**config.mk**
```make
export PLATFORM = ihp-sg13g2
export DESIGN_NAME = pmem_scheduler_flat
export DESIGN_NICKNAME = d
export VERILOG_FILES = /design/src/rtl/pmem_scheduler_if.sv /design/src/rtl/pmem_scheduler.sv /design/src/flat_wrapper.sv
export SDC_FILE = /design/constraint.sdc
export NUM_CORES = 2
export LEC_CHECK = 0
export BUFFER_PORTS_ARGS = -buffer_cell sg13g2_buf_2
export CORE_AREA = 25 25 454 457
export DETAILED_ROUTE_END_ITERATION = 12
export DIE_AREA = 0 0 479 482
export PLACE_DENSITY_LB_ADDON = 0.08
export SYNTH_ARGS = -nofsm -noshare
export SYNTH_HDL_FRONTEND = slang
export SYNTH_SLANG_ARGS = --single-unit
```
**constraint.sdc**
```tcl
create_clock -name clk -period 1.1 [get_ports clk]
set_input_delay 0.11 -clock clk [delete_from_list [all_inputs] [get_ports clk]]
set_output_delay 0.11 -clock clk [all_outputs]
set_load 0.01 [all_outputs]
```
**src/rtl/pmem_scheduler_if.sv**
```systemverilog
// ============================================================================
//  Module      : pmem_scheduler_if
//  Description : Bundle of the I-cache, D-cache and cacheline-adapter line
//                ports that meet at pmem_scheduler.
//                slave  - scheduler view (requests/adapter data in,
//                         responses/adapter request out)
//                master - environment view (caches + adapter)
//  Revision    : 1.0 - initial release
// ============================================================================
`default_nettype none

interface pmem_scheduler_if;
  // Instruction cache side
  logic         instr_read;
  logic [31:0]  instr_addr;
  logic         instr_resp;
  logic [255:0] instr_rdata;
  // Data cache side
  logic         data_read;
  logic         data_write;
  logic [31:0]  data_addr;
  logic [255:0] data_wdata;
  logic         data_resp;
  logic [255:0] data_rdata;
  // Cacheline adapter side
  logic [255:0] pmem_rdata;
  logic         pmem_resp;
  logic         pmem_read;
  logic         pmem_write;
  logic [31:0]  pmem_address;
  logic [255:0] pmem_wdata;

  modport slave (
    input  instr_read, instr_addr,
    input  data_read, data_write, data_addr, data_wdata,
    input  pmem_rdata, pmem_resp,
    output instr_resp, instr_rdata,
    output data_resp, data_rdata,
    output pmem_read, pmem_write, pmem_address, pmem_wdata
  );

  modport master (
    output instr_read, instr_addr,
    output data_read, data_write, data_addr, data_wdata,
    output pmem_rdata, pmem_resp,
    input  instr_resp, instr_rdata,
    input  data_resp, data_rdata,
    input  pmem_read, pmem_write, pmem_address, pmem_wdata
  );
endinterface

`default_nettype wire

```
**src/rtl/pmem_scheduler.sv**
```systemverilog
// ============================================================================
//  Module      : pmem_scheduler
//  Description : Shares the 256-bit cacheline-adapter port between the
//                I-cache and the D-cache. Arbitrates in IDLE (data wins by
//                default), latches the winner's line-aligned address, op and
//                write line, holds the adapter request until pmem_resp, then
//                pulses the winner's response for one cycle.
//  Ports       : clk  - system clock, rising edge
//                rst  - synchronous active-high reset
//                bus  - pmem_scheduler_if.slave (cache and adapter ports)
//  Parameters  : STARVE_LIMIT - instruction-loss cycles before instruction is
//                forced to win (aging build only)
//  Options     : PMEM_SCHED_AGING_EN - when defined, a starvation counter lets
//                a long-waiting instruction request beat data.
//  Revision    : 1.0 - initial release
// ============================================================================
`default_nettype none

module pmem_scheduler #(
  parameter int unsigned STARVE_LIMIT = 8
) (
  input  logic              clk,
  input  logic              rst,
  pmem_scheduler_if.slave   bus
);

  typedef enum logic [1:0] {
    ST_IDLE    = 2'd0,
    ST_SERVE_I = 2'd1,
    ST_SERVE_D = 2'd2,
    ST_RESP    = 2'd3
  } state_t;

  state_t       r_state,        w_state_nxt;
  logic         r_pmem_read,    w_pmem_read_nxt;
  logic         r_pmem_write,   w_pmem_write_nxt;
  logic [31:0]  r_pmem_address, w_pmem_address_nxt;
  logic [255:0] r_pmem_wdata,   w_pmem_wdata_nxt;
  logic         r_instr_resp,   w_instr_resp_nxt;
  logic         r_data_resp,    w_data_resp_nxt;
  logic [255:0] r_instr_rdata,  w_instr_rdata_nxt;
  logic [255:0] r_data_rdata,   w_data_rdata_nxt;

  logic w_data_req;
  logic w_instr_pri;   // instruction beats data this IDLE cycle
  logic w_data_win;

  assign w_data_req = bus.data_read | bus.data_write;
  assign w_data_win = w_data_req & ~(bus.instr_read & w_instr_pri);

`ifdef PMEM_SCHED_AGING_EN
  localparam int unsigned          c_cnt_w = $clog2(STARVE_LIMIT + 1);
  localparam logic [c_cnt_w-1:0]   c_limit = c_cnt_w'(STARVE_LIMIT);
  localparam logic [c_cnt_w-1:0]   c_sat   = {c_cnt_w{1'b1}};

  logic [c_cnt_w-1:0] r_starve_cnt;
  logic               w_instr_grant;

  assign w_instr_grant = (r_state == ST_IDLE) & bus.instr_read & ~w_data_win;
  assign w_instr_pri   = (r_starve_cnt >= c_limit);

  // Counts every cycle the instruction side is waiting, including while a
  // data transaction is in flight; a grant to instruction wins over counting.
  always_ff @(posedge clk) begin
    if (rst) begin
      r_starve_cnt <= '0;
    end else if (w_instr_grant) begin
      r_starve_cnt <= '0;
    end else if (bus.instr_read && (r_state != ST_SERVE_I) && (r_starve_cnt != c_sat)) begin
      r_starve_cnt <= r_starve_cnt + 1'b1;
    end
  end
`else
  // Strict data-over-instruction priority; the limit folds away.
  assign w_instr_pri = 1'b0 && (STARVE_LIMIT != 0);
`endif

  // State and output registers
  always_ff @(posedge clk) begin
    if (rst) begin
      r_state        <= ST_IDLE;
      r_pmem_read    <= 1'b0;
      r_pmem_write   <= 1'b0;
      r_pmem_address <= '0;
      r_pmem_wdata   <= '0;
      r_instr_resp   <= 1'b0;
      r_data_resp    <= 1'b0;
      r_instr_rdata  <= '0;
      r_data_rdata   <= '0;
    end else begin
      r_state        <= w_state_nxt;
      r_pmem_read    <= w_pmem_read_nxt;
      r_pmem_write   <= w_pmem_write_nxt;
      r_pmem_address <= w_pmem_address_nxt;
      r_pmem_wdata   <= w_pmem_wdata_nxt;
      r_instr_resp   <= w_instr_resp_nxt;
      r_data_resp    <= w_data_resp_nxt;
      r_instr_rdata  <= w_instr_rdata_nxt;
      r_data_rdata   <= w_data_rdata_nxt;
    end
  end

  // Next-state and next-output logic
  always_comb begin
    w_state_nxt        = r_state;
    w_pmem_read_nxt    = r_pmem_read;
    w_pmem_write_nxt   = r_pmem_write;
    w_pmem_address_nxt = r_pmem_address;
    w_pmem_wdata_nxt   = r_pmem_wdata;
    w_instr_resp_nxt   = 1'b0;
    w_data_resp_nxt    = 1'b0;
    w_instr_rdata_nxt  = r_instr_rdata;
    w_data_rdata_nxt   = r_data_rdata;

    case (r_state)
      ST_IDLE: begin
        w_pmem_read_nxt  = 1'b0;
        w_pmem_write_nxt = 1'b0;
        if (w_data_win) begin
          w_pmem_address_nxt = {bus.data_addr[31:5], 5'b0};
          // Read and write together is treated as a write-back.
          if (bus.data_write) begin
            w_pmem_write_nxt = 1'b1;
            w_pmem_wdata_nxt = bus.data_wdata;
          end else begin
            w_pmem_read_nxt  = 1'b1;
          end
          w_state_nxt = ST_SERVE_D;
        end else if (bus.instr_read) begin
          w_pmem_address_nxt = {bus.instr_addr[31:5], 5'b0};
          w_pmem_read_nxt    = 1'b1;
          w_state_nxt        = ST_SERVE_I;
        end
      end

      ST_SERVE_I: begin
        if (bus.pmem_resp) begin
          w_instr_rdata_nxt = bus.pmem_rdata;
          w_pmem_read_nxt   = 1'b0;
          w_instr_resp_nxt  = 1'b1;
          w_state_nxt       = ST_RESP;
        end
      end

      ST_SERVE_D: begin
        if (bus.pmem_resp) begin
          if (r_pmem_read) begin
            w_data_rdata_nxt = bus.pmem_rdata;
          end
          w_pmem_read_nxt  = 1'b0;
          w_pmem_write_nxt = 1'b0;
          w_data_resp_nxt  = 1'b1;
          w_state_nxt      = ST_RESP;
        end
      end

      // Response pulse is already registered; the following IDLE cycle lets
      // the cache drop its request before arbitration runs again.
      ST_RESP: begin
        w_state_nxt = ST_IDLE;
      end

      default: begin
        w_pmem_read_nxt  = 1'b0;
        w_pmem_write_nxt = 1'b0;
        w_state_nxt      = ST_IDLE;
      end
    endcase
  end

  assign bus.pmem_read    = r_pmem_read;
  assign bus.pmem_write   = r_pmem_write;
  assign bus.pmem_address = r_pmem_address;
  assign bus.pmem_wdata   = r_pmem_wdata;
  assign bus.instr_resp   = r_instr_resp;
  assign bus.instr_rdata  = r_instr_rdata;
  assign bus.data_resp    = r_data_resp;
  assign bus.data_rdata   = r_data_rdata;

endmodule

`default_nettype wire

```
**src/flat_wrapper.sv**
```systemverilog
// flat-port wrapper written by rule: the top's interface ports become plain ports
module pmem_scheduler_flat 
#(
  parameter int unsigned STARVE_LIMIT = 8
)
  (clk, rst, bus_instr_read, bus_instr_addr, bus_data_read, bus_data_write, bus_data_addr, bus_data_wdata, bus_pmem_rdata, bus_pmem_resp, bus_instr_resp, bus_instr_rdata, bus_data_resp, bus_data_rdata, bus_pmem_read, bus_pmem_write, bus_pmem_address, bus_pmem_wdata);
  pmem_scheduler_if bus_i ();
  input  logic clk;
  input  logic rst;
  input wire logic [$bits(bus_i.instr_read)-1:0] bus_instr_read;
  input wire logic [$bits(bus_i.instr_addr)-1:0] bus_instr_addr;
  input wire logic [$bits(bus_i.data_read)-1:0] bus_data_read;
  input wire logic [$bits(bus_i.data_write)-1:0] bus_data_write;
  input wire logic [$bits(bus_i.data_addr)-1:0] bus_data_addr;
  input wire logic [$bits(bus_i.data_wdata)-1:0] bus_data_wdata;
  input wire logic [$bits(bus_i.pmem_rdata)-1:0] bus_pmem_rdata;
  input wire logic [$bits(bus_i.pmem_resp)-1:0] bus_pmem_resp;
  output wire logic [$bits(bus_i.instr_resp)-1:0] bus_instr_resp;
  output wire logic [$bits(bus_i.instr_rdata)-1:0] bus_instr_rdata;
  output wire logic [$bits(bus_i.data_resp)-1:0] bus_data_resp;
  output wire logic [$bits(bus_i.data_rdata)-1:0] bus_data_rdata;
  output wire logic [$bits(bus_i.pmem_read)-1:0] bus_pmem_read;
  output wire logic [$bits(bus_i.pmem_write)-1:0] bus_pmem_write;
  output wire logic [$bits(bus_i.pmem_address)-1:0] bus_pmem_address;
  output wire logic [$bits(bus_i.pmem_wdata)-1:0] bus_pmem_wdata;
  assign bus_i.instr_read = bus_instr_read;
  assign bus_i.instr_addr = bus_instr_addr;
  assign bus_i.data_read = bus_data_read;
  assign bus_i.data_write = bus_data_write;
  assign bus_i.data_addr = bus_data_addr;
  assign bus_i.data_wdata = bus_data_wdata;
  assign bus_i.pmem_rdata = bus_pmem_rdata;
  assign bus_i.pmem_resp = bus_pmem_resp;
  assign bus_instr_resp = bus_i.instr_resp;
  assign bus_instr_rdata = bus_i.instr_rdata;
  assign bus_data_resp = bus_i.data_resp;
  assign bus_data_rdata = bus_i.data_rdata;
  assign bus_pmem_read = bus_i.pmem_read;
  assign bus_pmem_write = bus_i.pmem_write;
  assign bus_pmem_address = bus_i.pmem_address;
  assign bus_pmem_wdata = bus_i.pmem_wdata;
  pmem_scheduler #(.STARVE_LIMIT(STARVE_LIMIT)) u_core (.clk(clk), .rst(rst), .bus(bus_i));
endmodule
```
# Word-level counts from Yosys, hierarchy flattened
# Index checks and enable logic that the tools add are counted.
[word_totals]
register_bits = 806
wordCells = 47
[classes]
eq_ne = 6
n_mux = 15
bitwise_logic = 3
reduce_logical = 14
[op_table]
columns = ["op", "n"]
rows = [
  ["$mux W32", 2],
  ["$reduce_and A2 Y1", 5],
  ["$mux W1", 7],
  ["$mux W2", 3],
  ["$pmux W2 S3", 1],
  ["$reduce_and A3 Y1", 2],
  ["$reduce_bool A2 Y1", 3],
  ["$reduce_or A2 Y1", 3],
  ["$eq A2 B2 Y1 const B", 2],
  ["$pmux W1 S2", 2],
  ["$ne A3 B2 Y1 const B", 1],
  ["$eq A2 B1 Y1 const B", 1],
  ["$logic_not A2 Y1", 1],
  ["$ne A2 B1 Y1 const B", 1],
  ["$ne A2 B2 Y1 const B", 1],
  ["$not A1 Y1", 2],
  ["$or A1 B1 Y1", 1],
]

# Logic depth before layout (Yosys ltp)
[logic_depth]
ltp_word = 4
mapped_depth = 9
ltp_nobuf = 4

# Worst setup path after synthesis
# OpenSTA, ideal clock, no wires.
[synth_timing]
path_type = "register to register"
from = "register u_core.r_state[0]"
to = "register u_core.r_data_rdata[100] (netlist: u_core.bus.data_rdata[100])"
setup_time_ns = 0.132
arrival_time_ns = 0.899
t_required_ns = 0.968
path_slack_ns = 0.068
stages_incl_launch_ff = 10
n_path_buf = 5
synth_period_minus_slack_ns = 1.032
cell_sequence = "dfrbpq_1 buf_8 nand3b_1 buf_4 or2_1 buf_8 buf_16 buf_16 nand2_2 a21oi_2"
[synth_via]
elab_chain_len = 2
[synth_lines]
columns = ["item", "line", "rtl"]
rows = [
  ["start: declaration", "pmem_scheduler.sv:34", "state_t r_state, w_state_nxt;"],
  ["start signal: assignment", "pmem_scheduler.sv:91", "r_state <= w_state_nxt;"],
  ["$eq A2 B2 Y1", "pmem_scheduler.sv:115", "case (r_state)"],
  ["$reduce_and A3 Y1 (no line)", "--", ""],
  ["end signal: assignment", "pmem_scheduler.sv:99", "r_data_rdata <= w_data_rdata_nxt;"],
  ["end: declaration", "pmem_scheduler.sv:42", "logic [255:0] r_data_rdata, w_data_rdata_nxt;"],
]
# Every way passes these cells.
# A chain may end at the register's enable or synchronous reset.

# Worst setup path in the final report
[layout_timing]
from = "input bus_pmem_resp"
to = "register u_core.r_data_rdata[13] (netlist: u_core.bus.data_rdata[13])"
[layout_via]
elab_chain_len = 1
[layout_lines]
columns = ["item", "line", "rtl"]
rows = [
  ["start: declaration", "flat_wrapper.sv:17", "input wire logic [$bits(bus_i.pmem_resp)-1:0] bus_pmem_resp;"],
  ["$reduce_and A3 Y1 (no line)", "--", ""],
]
# Every way passes these cells.

==> summary.txt <==
Die
  – FP Rows: 113
  – Die span in y: 482 µm
  – Initial core utilization: 0.377
  – IO Pins: 1,386
  – Core ar.: 183,000 µm²
  – Die Area: 231,000 µm²
  – # Taps: 0
  – Die Wd: 479 µm

Yosys
  – Syn avg cell area: 19.5 µm²
  – Synth top area cells: dfrbpq_1, nand2_1, a21oi_2, nand2_2, a21oi_1
  – Sequential fraction of the synthesis area: 0.569
  – Synthesized cell area: 69,000 µm²
  – Distinct cells, synth: 23
  – Post-synth top area share: 0.569
  – Syn. warnings: 1
  – Syn Inst Count: 3,530
  – Leading area contributor after synthesis: dfrbpq_1
  – FF+latch count, synth: 801

Setup path
  – WP data arrival: 1.43 ns
  – Critical path class: input pin to flip-flop
  – Reg2reg setup slack: -0.02 ns
  – Most numerous cell on the critical path: buf_16
  – Worst-path cell chain: dlygate4sd3_1 -> buf_2 -> nand3b_1 -> nor2_2 -> buf_8 -> buf_16 -> buf_16 -> buf_1 -> nand2_2 -> a21oi_2
  – Crit Path Max Fanout: 8
  – Slowest CP cell: dlygate4sd3_1
  – Critical Path Max Stage Delay: 0.42 ns
  – Worst Setup Start Kind: input pin
  – Setup crit end kind: flip-flop
  – Req. time, crit path: 1.35 ns

Pwr
  – LEAKAGE: 5650 nW
  – Pwr/cell area: 701 nW/µm²
  – Maximum vdd drop: 55.5 mV
  – Post-route total power: 75.7 mW

GRT
  – GRT Util Overall: 0.130
  – Vias in the first global route: 36.3k
  – Largest net degree at the start of global routing: 17
  – Initial antenna violation count: 2
  – First-pass GRT wire length: 325,000 µm
  – Global-route congestion overflow total: 0

Timing
  – Worst-margin pin slew: 0.271 ns
  – Hold Fails Final Rpt: 0
  – Fin crit period: 1.19 ns
  – RSZ-0062 raised after global routing: yes
  – Max-fanout violation count: 1
  – Fin worst setup slack: -0.0869 ns
  – Max-slew violation count: 0
  – Clock Skew: 0.00719 ns
  – Setup violators final: 411
  – Fin crit share: 1.08
  – Relative slew margins: 0.892
  – Fmax: 843 MHz

Clock tree
  – Worst skew pair latency: 0.37 ns
  – Clock-pin slew on the worst setup and hold paths: 0.03 ns
  – H-tree depth: 4
  – Clk root buf: buf_16
  – Number of buffers created by CTS: 118
  – CTS tree: done
  – Num Clock Sinks: 801
  – Bufs on Longest Clock Path: 3

Drt
  – Routed wl Metal4: 9180 µm
  – Avg WL per Cell: 36.3 µm
  – DRC Markers: 0
  – Via count: 34.8k
  – Via density: 5.20
  – DRT Pass-1 Iters: 5
  – Routed WL: 243,000 µm
  – DR iter-0 viols: 2,198
  – WL Metal3: 110,000 µm
  – Remaining antenna violation count: 0
  – Metal2 wire length: 123,000 µm

Layout
  – Final nets: 7,257
  – Ant. Diodes: 0
  – Non-filler instance count after layout: 6,686
  – Highest-count cells in the layout ignoring fill and taps: buf_2, nand2_1, tiehi
  – Leading cell type in the layout, fill and taps excluded: buf_2
  – Layout cell share with drive strength beyond 1: 0.445
  – Synth-to-Final Area Change: 56.6%
  – Fill cells: 9,453

Place
  – Place WS: -0.153 ns
  – IO Port Bufs: 1,370
  – DP HPWL: 201,000 µm
  – RePlAce Congestion: 0.654
  – Placed insts: 5,954

Run status
  – Status: finished with violations
  – Failing checks: fanout limit, setup timing

Job
  – Max-cap violations: 0

Hold path
  – Hold crit path type: input pin to flip-flop
-- layout make-up --
cell class / instances / area (µm²) / area share
clock buffers: 130 / 5900 / 0.0546
flip-flops and latches: 801 / 39200 / 0.363
inverters: 2 / 10.9 / 0.000101
clock inverters: 1 / 5.44 / 0.0000504
multi-input cells: 2441 / 24000 / 0.223
tie cells: 806 / 5850 / 0.0541
repair buffers: 2505 / 33000 / 0.305
-- metrics by stage --
stage / hold slack [ns] / cell area (µm²) / TNS [ns] / util
2_1_floorplan: 0.209 / 74800 / 0 / -
3_3_place_gp: 0.279 / 88700 / -12.08 / 0.485
3_5_place_dp: 0.283 / 88800 / -21.39 / 0.485
4_1_cts: -0.158 / 105000 / -2.89 / 0.576
5_1_grt: 0.0231 / 108000 / -28.65 / 0.591
6_report: 0.107 / 108000 / -17.08 / 0.591
-- synth_stat cells (all sizes together) --
cell type	number
nand2	1538
a21oi	826
dfrbpq	801
buf	284
nor2b	30
o21ai	30
nor2	6
and2	3
nor3	3
or2	3
inv	2
nand3b	2
tiehi	1
tielo	1
-- kinds of logic after synthesis --
kind of cell           count (synthesis)  share of synthesized area
DFF                                  801                      0.569
AOI/OAI and AO/OA                    856                      0.147
and+or+nand+nor                     1585                      0.191
other                                  2                   0.000210
buffers and inverters                286                     0.0927
-- power breakdown --
part | internal (mW) | switching, mW
sequential | 40.8 | 0.434
clock | 17.1 | 9.20
combinational | 4.20 | 3.92
total | 62.2 | 13.6
-- worst paths after layout --
kind                                           startpoint                                       end  cells past startpoint
setup / recovery                            bus_pmem_resp    u_core.bus.data_rdata[13]$_SDFFE_PP0P_                     10
hold / removal                          bus_data_addr[11]  u_core.bus.pmem_address[11]$_SDFFE_PP0P_                      4
setup reg to reg           u_core.r_state[0]$_SDFFE_PP0P_    u_core.bus.data_rdata[13]$_SDFFE_PP0P_                      8
hold reg to reg   u_core.bus.data_rdata[186]$_SDFFE_PP0P_   u_core.bus.data_rdata[186]$_SDFFE_PP0P_                      2
-- per-layer routing --
| metal | up-vias | GRT usage | part of all wire |
|---|---|---|---|
| Metal1 | 17700 | - | - |
| Metal2 | 16300 | 0.309 | 0.51 |
| Metal3 | 805 | 0.215 | 0.45 |
| Metal4 | 27 | 0.00635 | 0.038 |
| Metal5 | - | 0.000336 | 0.0019 |
-- critical path, delay by kind of cell --
| kind | cells | cell delay (ns) |
|---|---|---|
| AND/OR/NAND/NOR | 3 | 0.32 |
| buffers and inverters | 6 | 0.95 |
| AO/OA/AOI/OAI | 1 | 0.05 |
-- registers in the layout, summed over array words and instances (netlist names) --
| register | count |
|---|---|
| u_core.r_state | 2 |
| u_core.bus.pmem_read | 1 |
| u_core.bus.pmem_wdata | 256 |
| u_core.bus.instr_rdata | 256 |
| u_core.bus.data_resp | 1 |
| u_core.bus.pmem_write | 1 |
| u_core.bus.data_rdata | 256 |
| u_core.bus.instr_resp | 1 |
| u_core.bus.pmem_address | 27 |
-- timing repair --
action                                  in CTS  in global routing
pin swaps                                   69                146
setup buffers                                8                 30
endpoints found under the hold margin      797                  3
endpoints found under the setup margin     480                597
hold buffers                               563                  2
resized for setup                          162                273
Note: power is estimated with default switching activity, not from simulation.
